File: config.mk
export PLATFORM = asap7
export DESIGN_NAME = digit_entry_to_byte
export DESIGN_NICKNAME = d
export VERILOG_FILES = /design/src/rtl/digit_pkg.sv /design/src/rtl/mul10_add.sv /design/src/rtl/digit_entry_to_byte.sv
export SDC_FILE = /design/constraint.sdc
export NUM_CORES = 1
export LEC_CHECK = 0
export BUFFER_PORTS_ARGS = -buffer_cell BUFx2_ASAP7_75t_R
export CAP_MARGIN = 20
export CORE_MARGIN = 1.5
export CORE_UTILIZATION = 55
export CORNER = BC
export DETAILED_ROUTE_END_ITERATION = 7
export GPL_ROUTABILITY_DRIVEN = 0
export GPL_TIMING_DRIVEN = 1
export PLACE_DENSITY = 0.77
export SETUP_SLACK_MARGIN = 15.0
export SLEW_MARGIN = 10
export SYNTH_ARGS = -nofsm -noshare
export SYNTH_HDL_FRONTEND = slang
export SYNTH_SLANG_ARGS = --single-unit
File: constraint.sdc
# times in ps, capacitances in fF
create_clock -name clk -period 435 [get_ports clk]
set_clock_uncertainty 15 [all_clocks]
set_input_delay 87 -clock clk [delete_from_list [all_inputs] [get_ports clk]]
set_output_delay 87 -clock clk [all_outputs]
set_load 2 [all_outputs]
File: src/rtl/digit_pkg.sv
// digit_pkg
// Shared types and constants for the digit-entry-to-byte converter.
//   state_t        : converter FSM states (IDLE / ACC / DONE)
//   DEC_BASE       : radix of decimal entry
//   MAX_DEC_DIGIT  : largest legal decimal digit
//   NUM_DIGITS     : digits per entry (hundreds, tens, units)
//   ACC_W          : decimal accumulator width (holds 999)
//   dec_digit_bad(): flags a nibble that is not a decimal digit
package digit_pkg;

    typedef enum logic [1:0] {
        IDLE = 2'd0,
        ACC  = 2'd1,
        DONE = 2'd2
    } state_t;

    localparam int DEC_BASE      = 10;
    localparam int MAX_DEC_DIGIT = 9;
    localparam int NUM_DIGITS    = 3;
    localparam int ACC_W         = 10;

    function automatic logic dec_digit_bad(input logic [3:0] d);
        return d > 4'(MAX_DEC_DIGIT);
    endfunction

endpackage

File: src/rtl/mul10_add.sv
// mul10_add
// One Horner step for decimal entry: acc_out = acc_in * 10 + digit,
// built from two shifts and adds so no multiplier is inferred.
// Ports:
//   acc_in  [ACC_W-1:0] : running accumulator
//   digit   [3:0]       : digit being appended
//   acc_out [ACC_W-1:0] : updated accumulator (wraps at ACC_W bits)
module mul10_add
    import digit_pkg::*;
(
    input  logic [ACC_W-1:0] acc_in,
    input  logic [3:0]       digit,
    output logic [ACC_W-1:0] acc_out
);

    assign acc_out = (acc_in << 3) + (acc_in << 1) + ACC_W'(digit);

endmodule

File: src/rtl/digit_entry_to_byte.sv
// digit_entry_to_byte
// Converts three entered digits (hundreds, tens, units) into one OUT_W-bit
// value. Hex entry completes in one cycle; decimal entry is accumulated one
// digit per clock with a multiply-by-10-and-add step.
// Ports:
//   clk, rst_n        : clock, async active-low reset
//   in_valid/in_ready : digit-set handshake (ready only while idle)
//   hex_mode          : 1 = hex nibbles, 0 = decimal digits
//   digit_h/ms/ls     : hundreds / tens (high nibble) / units (low nibble)
//   out_valid/out_ready : result handshake
//   out_value, out_err: result and its error flag (held after take)
//
// state | meaning
// ------+--------------------------------------------------------------
// IDLE  | waiting for a digit set, in_ready high
// ACC   | decimal accumulation, one digit per clock (h, ms, ls)
// DONE  | result presented, waiting for out_ready
module digit_entry_to_byte
    import digit_pkg::*;
#(
    parameter int OUT_W      = 8,
    parameter bit SAT_ON_ERR = 1'b1
) (
    input  logic             clk,
    input  logic             rst_n,
    input  logic             in_valid,
    output logic             in_ready,
    input  logic             hex_mode,
    input  logic [3:0]       digit_h,
    input  logic [3:0]       digit_ms,
    input  logic [3:0]       digit_ls,
    output logic             out_valid,
    input  logic             out_ready,
    output logic [OUT_W-1:0] out_value,
    output logic             out_err
);

    localparam logic [ACC_W-1:0] MAX_VAL  = ACC_W'((2 ** OUT_W) - 1);
    localparam logic [1:0]       LAST_IDX = 2'(NUM_DIGITS - 1);

    state_t             state_q, state_nxt;
    logic [ACC_W-1:0]   acc_q, acc_nxt;
    logic [1:0]         idx_q, idx_nxt;
    logic               derr_q, derr_nxt;
    logic [3:0]         dig_h_q, dig_ms_q, dig_ls_q;
    logic               load_digits;
    logic [OUT_W-1:0]   val_q, val_nxt;
    logic               oerr_q, oerr_nxt;
    logic [3:0]         cur_digit;
    logic [ACC_W-1:0]   mac_out;
    logic               fin_err;

    always_comb begin
        unique case (idx_q)
            2'd0:    cur_digit = dig_h_q;
            2'd1:    cur_digit = dig_ms_q;
            default: cur_digit = dig_ls_q;
        endcase
    end

    mul10_add u_mul10_add (
        .acc_in  (acc_q),
        .digit   (cur_digit),
        .acc_out (mac_out)
    );

    always_ff @(posedge clk or negedge rst_n) begin
        if (!rst_n) begin
            state_q <= IDLE;
        end else begin
            state_q <= state_nxt;
        end
    end

    always_comb begin
        state_nxt   = state_q;
        acc_nxt     = acc_q;
        idx_nxt     = idx_q;
        derr_nxt    = derr_q;
        val_nxt     = val_q;
        oerr_nxt    = oerr_q;
        load_digits = 1'b0;
        fin_err     = 1'b0;

        unique case (state_q)
            IDLE: begin
                if (in_valid) begin
                    load_digits = 1'b1;
                    if (hex_mode) begin
                        state_nxt = DONE;
                        oerr_nxt  = (digit_h != 4'd0);
                        val_nxt   = (oerr_nxt && SAT_ON_ERR) ? '1
                                                             : OUT_W'({digit_ms, digit_ls});
                    end else begin
                        state_nxt = ACC;
                        acc_nxt   = '0;
                        idx_nxt   = 2'd0;
                        derr_nxt  = 1'b0;
                    end
                end
            end
            ACC: begin
                acc_nxt  = mac_out;
                derr_nxt = derr_q | dec_digit_bad(cur_digit);
                if (idx_q == LAST_IDX) begin
                    // Final digit: the result is judged on the freshly summed value.
                    state_nxt = DONE;
                    fin_err   = derr_nxt | (mac_out > MAX_VAL);
                    oerr_nxt  = fin_err;
                    val_nxt   = (fin_err && SAT_ON_ERR) ? '1 : mac_out[OUT_W-1:0];
                end else begin
                    idx_nxt = idx_q + 2'd1;
                end
            end
            DONE: begin
                if (out_ready) begin
                    state_nxt = IDLE;
                end
            end
            default: begin
                state_nxt = IDLE;
            end
        endcase
    end

    always_ff @(posedge clk or negedge rst_n) begin
        if (!rst_n) begin
            acc_q    <= '0;
            idx_q    <= 2'd0;
            derr_q   <= 1'b0;
            dig_h_q  <= 4'd0;
            dig_ms_q <= 4'd0;
            dig_ls_q <= 4'd0;
            val_q    <= '0;
            oerr_q   <= 1'b0;
        end else begin
            acc_q  <= acc_nxt;
            idx_q  <= idx_nxt;
            derr_q <= derr_nxt;
            val_q  <= val_nxt;
            oerr_q <= oerr_nxt;
            if (load_digits) begin
                dig_h_q  <= digit_h;
                dig_ms_q <= digit_ms;
                dig_ls_q <= digit_ls;
            end
        end
    end

    assign in_ready  = (state_q == IDLE);
    assign out_valid = (state_q == DONE);
    assign out_value = val_q;
    assign out_err   = oerr_q;

endmodule

File: asap7_excerpts/config.mk
# Excerpt of asap7/config.mk
# A value set with ?= is a default, which the design's own settings replace.
export DONT_USE_CELLS          = *x1p*_ASAP7* *xp*_ASAP7*
export DONT_USE_CELLS          += SDF* ICG*
export IO_PLACER_H             ?= M4
export IO_PLACER_V             ?= M5
export PLACE_DENSITY ?= 0.60
export MIN_ROUTING_LAYER       ?= M2
export MIN_CLK_ROUTING_LAYER   ?= M4
export MAX_ROUTING_LAYER       ?= M7
File: asap7_excerpts/tech.lef
# Excerpt of asap7/lef/asap7_tech_1x_201209.lef
LAYER M2
  TYPE ROUTING ;
  DIRECTION HORIZONTAL ;
  WIDTH 0.018 ;
  PITCH 0.045 0.036 ;
END M2
LAYER M3
  TYPE ROUTING ;
  DIRECTION VERTICAL ;
  PITCH 0.036 ;
  WIDTH 0.018 ;
END M3
LAYER M4
  TYPE ROUTING ;
  DIRECTION HORIZONTAL ;
  PITCH 0.048 ;
  WIDTH 0.024 ;
END M4
LAYER M5
  TYPE ROUTING ;
  DIRECTION VERTICAL ;
  PITCH 0.048 ;
  WIDTH 0.024 ;
END M5
LAYER M6
  TYPE ROUTING ;
  DIRECTION HORIZONTAL ;
  PITCH 0.064 ;
  WIDTH 0.032 ;
END M6
LAYER M7
  TYPE ROUTING ;
  DIRECTION VERTICAL ;
  PITCH 0.064 ;
  WIDTH 0.032 ;
  TYPE ROUTING ;
  DIRECTION VERTICAL ;
END M7
# Excerpt of asap7/lef/asap7sc7p5t_28_R_1x_220121a.lef
SITE asap7sc7p5t
  CLASS CORE ;
  SIZE 0.054 BY 0.270 ;
END asap7sc7p5t
File: asap7_excerpts/setRC.tcl
# Excerpt of asap7/setRC.tcl
# Resistance in kohm and capacitance in fF, per um of wire. Final timing uses extracted values instead.
set_layer_rc -layer M2 -resistance 4.62311E-02 -capacitance 1.84542E-01
set_layer_rc -layer M3 -resistance 3.63251E-02 -capacitance 1.53955E-01
set_layer_rc -layer M4 -resistance 2.03083E-02 -capacitance 1.89434E-01
set_layer_rc -layer M5 -resistance 1.93005E-02 -capacitance 1.71593E-01
set_layer_rc -layer M6 -resistance 1.18619E-02 -capacitance 1.76146E-01
set_layer_rc -layer M7 -resistance 1.25311E-02 -capacitance 1.47030E-01
set_wire_rc -signal -resistance 3.23151E-02 -capacitance 1.73323E-01
set_wire_rc -clock -resistance 5.13971E-02 -capacitance 1.44549E-01
File: asap7_excerpts/cells.lib
/* Excerpt of the cell library that the flow read, with its values unchanged. It holds, for a
   selection of cell families, the type with the most total area after synthesis. It also covers
   part of the worst setup path after synthesis. Delay tables are given for some arcs of that path.
   Where several tables fit an arc's edges, the slowest sets its delay; tables that set no delay on
   this path are left out. The other tables are samples, cut to their first index points. Units and
   nominal conditions, the same in each file, are given once. Everything else is left out. */
/* asap7/lib/NLDM/asap7sc7p5t_AO_RVT_FF_nldm_211120.lib.gz */
library (asap7sc7p5t_AO_RVT_FF_nldm_211120) {
  delay_model : table_lookup;
  capacitive_load_unit (1,ff);
  leakage_power_unit : "1pW";
  time_unit : "1ps";
  voltage_unit : "1V";
  nom_temperature : 0;
  nom_voltage : 0.77;
  operating_conditions (PVT_0P77V_0C) {
    process : 1;
    temperature : 0;
    voltage : 0.77;
  }
  power_lut_template (power_template_7x7_x1) {
    variable_1 : input_transition_time;
    variable_2 : total_output_net_capacitance;
  }
  cell (AO21x1_ASAP7_75t_R) {
    area : 0.08748;
    leakage_power () {
      value : 82.0151;
    }
    pin (Y) {
      direction : output;
      function : "(A1 * A2) + (B)";
      internal_power () {
        related_pin : "B";
        when : "(!A1 * !A2)";
        rise_power (power_template_7x7_x1) {
          index_1 ("5, 10");
          index_2 ("0.72, 1.44, 2.88");
          values ( \
            "0.124563, 0.130423, 0.135505", \
            "0.118582, 0.123404, 0.128664" \
          );
        }
      }
    }
    pin (A1) {
      direction : input;
      capacitance : 0.620008;
    }
    pin (A2) {
      direction : input;
      capacitance : 0.634173;
    }
    pin (B) {
      direction : input;
      capacitance : 0.634463;
    }
  }
}
/* asap7/lib/NLDM/asap7sc7p5t_INVBUF_RVT_FF_nldm_220122.lib.gz */
library (asap7sc7p5t_INVBUF_RVT_FF_nldm_211120) {
  cell (INVx1_ASAP7_75t_R) {
    area : 0.04374;
    leakage_power () {
      value : 32.6162;
    }
    pin (Y) {
      direction : output;
      function : "!A";
    }
    pin (A) {
      direction : input;
      capacitance : 0.683716;
    }
  }
}
/* asap7/lib/NLDM/asap7sc7p5t_OA_RVT_FF_nldm_211120.lib.gz */
library (asap7sc7p5t_OA_RVT_FF_nldm_211120) {
  lu_table_template (delay_template_7x7_x1) {
    variable_1 : input_net_transition;
    variable_2 : total_output_net_capacitance;
  }
  cell (OA211x2_ASAP7_75t_R) {
    area : 0.11664;
    pin (Y) {
      direction : output;
      function : "(A1 * B * C) + (A2 * B * C)";
      timing () {
        related_pin : "B";
        timing_sense : positive_unate;
        timing_type : combinational;
        when : "(A1 * A2 * C)";
        cell_fall (delay_template_7x7_x1) {
          index_1 ("5, 10, 20, 40, 80, 160, 320");
          index_2 ("1.44, 2.88, 5.76, 11.52, 23.04, 46.08, 92.16");
          values ( \
            "25.5709, 28.4498, 33.0229, 40.6906, 54.6497, 81.6411, 135.344", \
            "27.1545, 30.0301, 34.6137, 42.2793, 56.2518, 83.2508, 136.919", \
            "30.2822, 33.1619, 37.7473, 45.4664, 59.4371, 86.4662, 140.152", \
            "37.2423, 40.0897, 44.6696, 52.339, 66.1468, 93.1346, 146.809", \
            "48.6831, 51.7503, 56.5542, 64.3494, 78.3568, 105.297, 158.872", \
            "65.2794, 68.6959, 73.9071, 82.1731, 96.3258, 123.216, 176.919", \
            "90.0987, 93.9446, 99.7867, 108.586, 123.282, 150.49, 204.032" \
          );
        }
      }
    }
    pin (A1) {
      direction : input;
      capacitance : 0.541166;
    }
    pin (A2) {
      direction : input;
      capacitance : 0.570419;
    }
    pin (B) {
      direction : input;
      capacitance : 0.437017;
    }
    pin (C) {
      direction : input;
      capacitance : 0.447261;
    }
  }
  cell (OA21x2_ASAP7_75t_R) {
    area : 0.10206;
    leakage_power () {
      value : 118.393;
    }
    pin (Y) {
      direction : output;
      function : "(A1 * B) + (A2 * B)";
    }
    pin (A1) {
      direction : input;
      capacitance : 0.618357;
    }
    pin (A2) {
      direction : input;
      capacitance : 0.64849;
    }
    pin (B) {
      direction : input;
      capacitance : 0.636321;
    }
  }
}
/* asap7/lib/NLDM/asap7sc7p5t_SIMPLE_RVT_FF_nldm_211120.lib.gz */
library (asap7sc7p5t_SIMPLE_RVT_FF_nldm_250407) {
  lu_table_template (delay_template_7x7) {
    variable_1 : input_net_transition;
    variable_2 : total_output_net_capacitance;
  }
  cell (FAx1_ASAP7_75t_R) {
    area : 0.20412;
    pin (CON) {
      direction : output;
      function : "(!A * !B) + (!A * !CI) + (!B * !CI)";
    }
    pin (SN) {
      direction : output;
      function : "(A * B * !CI) + (A * !B * CI) + (!A * B * CI) + (!A * !B * !CI)";
      timing () {
        related_pin : "CI";
        timing_sense : non_unate;
        timing_type : combinational;
        cell_rise (delay_template_7x7) {
          index_1 ("5, 10, 20, 40, 80, 160, 320");
          index_2 ("0.72, 1.44, 2.88, 5.76, 11.52, 23.04, 46.08");
          values ( \
            "25.2989, 34.1257, 51.5621, 86.2676, 155.573, 294.061, 571.145", \
            "26.6817, 35.5693, 53.0608, 87.8148, 157.111, 295.631, 572.343", \
            "29.3073, 38.3929, 56.0334, 90.845, 160.242, 298.621, 575.542", \
            "33.3729, 43.3917, 61.7854, 96.9287, 166.413, 304.866, 581.686", \
            "39.1157, 50.5266, 71.0617, 108.455, 178.766, 317.382, 594.239", \
            "46.3712, 59.7343, 83.8411, 126.162, 201.722, 342.329, 619.291", \
            "55.4028, 71.3028, 99.82, 149.57, 235.904, 388.049, 669.512" \
          );
        }
      }
    }
    pin (A) {
      direction : input;
      capacitance : 2.04328;
    }
    pin (B) {
      direction : input;
      capacitance : 2.24198;
    }
    pin (CI) {
      direction : input;
      capacitance : 1.65129;
    }
  }
  cell (NOR2x1_ASAP7_75t_R) {
    area : 0.08748;
    cell_leakage_power : 45.8729;
    leakage_power () {
      value : 45.8729;
    }
    pin (Y) {
      direction : output;
      function : "(!A * !B)";
    }
    pin (A) {
      direction : input;
      capacitance : 1.08944;
    }
    pin (B) {
      direction : input;
      capacitance : 1.10419;
    }
  }
}
/* asap7/lib/NLDM/asap7sc7p5t_SEQ_RVT_FF_nldm_220123.lib */
library (asap7sc7p5t_SEQ_RVT_FF_nldm_220123) {
  power_lut_template (passive_power_template_7x1) {
    variable_1 : input_transition_time;
  }
  cell (DFFASRHQNx1_ASAP7_75t_R) {
    area : 0.37908;
    leakage_power () {
      value : 190.671;
    }
    pin (QN) {
      direction : output;
      function : "IQN";
    }
    pin (CLK) {
      direction : input;
      capacitance : 0.503152;
      internal_power () {
        when : "(!D * !RESETN * !SETN * !QN)";
        rise_power (passive_power_template_7x1) {
          index_1 ("5, 10, 20");
          values ( \
            "0.3345, 0.32966, 0.324972" \
          );
        }
      }
    }
    pin (D) {
      direction : input;
      capacitance : 0.623429;
    }
    pin (RESETN) {
      direction : input;
      capacitance : 0.802909;
    }
    pin (SETN) {
      direction : input;
      capacitance : 1.16446;
    }
    ff (IQN,IQNN) {
      clear : "!SETN";
      clocked_on : "CLK";
      next_state : "!D";
      preset : "!RESETN";
    }
  }
}
======== The excerpt's cells in the synthesized netlist ========
instances and area
  library cell                   count  total area (µm²)
  DFFASRHQNx1                    35     13.268
  AO21x1                         27     2.362
  NOR2x1                         24     2.100
  OA21x2                         15     1.531
  INVx1                          33     1.443
  FAx1                           4      0.816
  OA211x2                        6      0.700
  types not in the excerpt (25)  95     10.556
  all cells                      239    32.776

======== Cell delays on the worst setup path before layout ========
OpenSTA, ideal clock, no wires.
launch
  path kind ............................... reg-to-reg
  clock arrival at the launching flip-flop .. 0.0 ps
arc by arc
  library cell  arc        edge in and out  input slew (ps)  load capacitance (fF)  cell delay (ps)  arrival at the output (ps)
  DFFASRHQNx1   CLK to QN  rise to rise     0.0              1.15                   37.5             37.5
  BUFx2         A to Y     rise to rise     16.4             7.49                   24.9             62.4
  NAND2x1       B to Y     rise to fall     25.1             0.43                   6.8              69.2
  OA211x2       B to Y     fall to fall     8.8              0.63                   25.2             94.4
  AO21x1        B to Y     fall to fall     9.4              2.26                   20.3             114.7
  FAx1          CI to SN   fall to rise     14.9             0.68                   27.5             142.2
  INVx1         A to Y     rise to fall     26.4             2.24                   13.7             155.9
  FAx1          B to CON   fall to rise     16.9             0.68                   18.2             174.1
  INVx1         A to Y     rise to fall     25.2             2.31                   13.7             187.7
  FAx1          CI to CON  fall to rise     17.0             1.77                   22.7             210.4
  INVx1         A to Y     rise to fall     36.7             0.47                   7.8              218.2
  AO32x1        A2 to Y    fall to fall     9.9              1.45                   23.9             242.1
  AO221x1       B2 to Y    fall to fall     12.2             1.68                   24.7             266.8
  XNOR2x1       A to Y     fall to fall     13.5             1.13                   16.5             283.3
  OR5x1         D to Y     fall to fall     10.8             1.68                   36.1             319.4
  OA211x2       C to Y     fall to fall     16.5             0.62                   29.1             348.5
end of the path
  data arrival time ....................... 348.5 ps
  required time ........................... 414.1 ps
  slack ................................... 65.5 ps

==> run metrics <==
Leak Pwr=between 15 and 20 nW; Crit. End Element=flop; die height=10.7 µm; Worst Tran Pin Value=153 ps; Vias=2159; Area Overhead vs Synth=13.0%; Ports=28; CTS clk-pin slew, worst paths=28 ps; H-tree depth=2; Post-Synthesis Cells=239; worst endpoint data arrival time=414 ps; PwrDens=24200 nW/µm²; Root Buffer=BUFx2; diode count=0; ys async rst share=100%; Total Wirelength=between 500 and 600 µm; Main synth FF type=DFFASRHQNx1; CP max stage cell=DFFASRHQNx1; total global routing overflow=0; M2 Use GR=15.1%; Die X-Extent=10.7 µm; Avg Inst Size Synth=roughly 0.14 µm²; CP max FO=11; routed vias/inst=~6.2; Post-Syn Area=32.8 µm²; drt first pass iters=4; setup bufs post-CTS=0; post-CTS sizing=0; Hold Path Class=reg -> reg; vias in the first global route=2048; Post-DRT Antenna Nets=0; total negative slack=0 ps; Synthesis Warnings=1; clock latency on the worst-skew pair=about 41 ps; DR WL M4=44 µm; min Tclk post-route=390 ps; Req. time, crit path=between 400 and 500 ps; Reg area=13.3 µm²; per-cell routed wire length=between 1.5 and 2 µm; setup violators final=0; Slew Viols, Final=0; final period utilization=approximately nine tenths; Starting Density=56.5%; Slew headroom=52.1%; Peak VDD IR=4.90 mV; fraction of layout cells with a size suffix above 1=29.2%; post-synthesis register bit count=35; port bufs=27; pin count of the biggest net entering global routing=36; unrepaired setup endpoints after global routing=no; GRT Util Overall=6.55%; Crit Path Class=reg -> reg; clk buf depth=2; global route hottest layer=M2; wire length on M2=229 µm; status=finished, final reports clean; CTS tree=done; initial drt markers=47; GR Layer Usage M3=12.8%; Overall Power=0.896 mW; Hold Fails Final Rpt=0; DRC viols=0; fin nets=311; DPL Wire Length=452 µm; hold_buf cts=0; Core Box Area=58.0 µm²; Setup crit start kind=flop; first-pass GRT wire length=968 µm; M4 Usage GRT=about 1.9%; M3 wire len=between 200 and 300 µm; die area=115 µm²; count of filler cells inserted in the layout=345; crit-path cells=NAND2x1 > OA211x2 > AO21x1 > FAx1 > INVx1 > FAx1 > INVx1 > FAx1 > INVx1 > AO32x1 > AO221x1 > XNOR2x1 > OR5x1 > OA211x2; post-synthesis sequential area ratio=40.5%; cts bufs inserted=5; num rows=28; Max stage delay on crit path=between 70 and 80 ps; max-cap violations=0; multi-input logic area=16.6 µm²; Sink Count=35; synth unique cells=32; Max Clk Rate=roughly 2600 MHz
[per-layer routing]
layer / vias to the layer above / part of all wire, %
M1: 835 / -
M2: 1203 / 40
M3: 99 / 49
M4: 22 / 7.6
M5: 0 / 3.5
M6: 0 / 0
M7: - / 0
[cell usage after synthesis (6+ instances only)]
| master | n | area share [%] |
|---|---|---|
| AND2x2 | 11 | 2.9 |
| AO21x1 | 27 | 7.2 |
| BUFx2 | 12 | 2.7 |
| DFFASRHQNx1 | 35 | 40 |
| INVx1 | 33 | 4.4 |
| NAND2x1 | 7 | 1.9 |
| NOR2x1 | 24 | 6.4 |
| OA211x2 | 6 | 2.1 |
| OA21x2 | 15 | 4.7 |
| OR3x1 | 10 | 2.7 |
| OR4x1 | 6 | 1.9 |
| XNOR2x2 | 6 | 2.9 |
| XOR2x2 | 8 | 3.9 |
[kinds of logic (layout without fill, tap and decap cells)]
family	Yosys count	in the layout	share of synthesized area, %
xor gates and xnor gates	18	18	8.99
and+or+nand+nor	66	66	18.1
buffers and inverters	50	68	8.85
AOI/OAI and AO/OA	63	63	20.2
adders and majority gates	6	6	3.29
other	1	35	0.133
DFF	35	35	40.5
[layout by cell type, fill, tap and decap left out, drive strengths merged, types with 9 or more instances in the layout]
master	n
XOR2	9
DFFASRHQN	35
OA21	15
INV	36
AO21	27
XNOR2	9
BUF	32
AND2	11
TIEHI	35
NOR2	24
OR3	10
[final cells by class]
cell class / instances / area share [%]
Sequential cell: 35 / 35.8
Inverter: 33 / 3.90
Tie cell: 35 / 4.13
Timing Repair Buffer: 27 / 5.31
Clock buffer: 5 / 0.984
Tap cell: 56 / 4.41
Multi-Input combinational cell: 153 / 44.7
Clock inverter: 3 / 0.748
[through the flow]
step | worst slack (ps) | instances | area, µm² | hold slack (ps) | util (%)
5_1_grt | 31.2 | 347 | 37.0 | 34.0 | 63.9
2_1_floorplan | 65.5 | 273 | 34.3 | 29.4 | -
6_report | 45.0 | 347 | 37.0 | 32.4 | 63.9
3_3_place_gp | 55.2 | 339 | 36.4 | 31.7 | 62.8
3_5_place_dp | 51.6 | 339 | 36.4 | 31.7 | 62.8
4_1_cts | 46.0 | 347 | 37.0 | 32.2 | 63.9
[registers in the layout, indices dropped and copies added, names as in the netlist]
register / cells
acc_q: 9
out_value: 8
dig_h_q: 4
dig_ls_q: 4
dig_ms_q: 4
idx_q: 2
state_q: 2
derr_q: 1
out_err: 1
[worst max-delay path, delay by kind of cell, from the launching register on]
kind,cells,cell delay (ps)
flops,1,70
xor+xnor,1,17
compound gates,5,128
buf+inv,3,37
fa+ha+maj,3,71
simple gates,2,47
[report_power, final]
group	internal (mW)	switching, mW	total (mW)
Sequential	0.202	0.0657	0.268
Combinational	0.280	0.280	0.560
Clock	0.0209	0.0477	0.0686
Total	0.503	0.394	0.896
[final timing paths]
kind / start / to / depth (start not counted) / slack [ps]
setup / recovery: idx_q[0]$_DFFE_PN0P_ / out_err$_DFFE_PN0P_ / 14 / 45
hold / removal: idx_q[1]$_DFFE_PN0P_ / idx_q[1]$_DFFE_PN0P_ / 1 / 32
setup reg to reg: idx_q[0]$_DFFE_PN0P_ / out_err$_DFFE_PN0P_ / 14 / 45
hold reg to reg: idx_q[1]$_DFFE_PN0P_ / idx_q[1]$_DFFE_PN0P_ / 1 / 32
max in group asynchronous: rst_n / acc_q[6]$_DFFE_PN0P_ / 1 / 331
min in group asynchronous: rst_n / dig_h_q[1]$_DFFE_PN0P_ / 1 / 47
(Power assumes the default switching activity.)
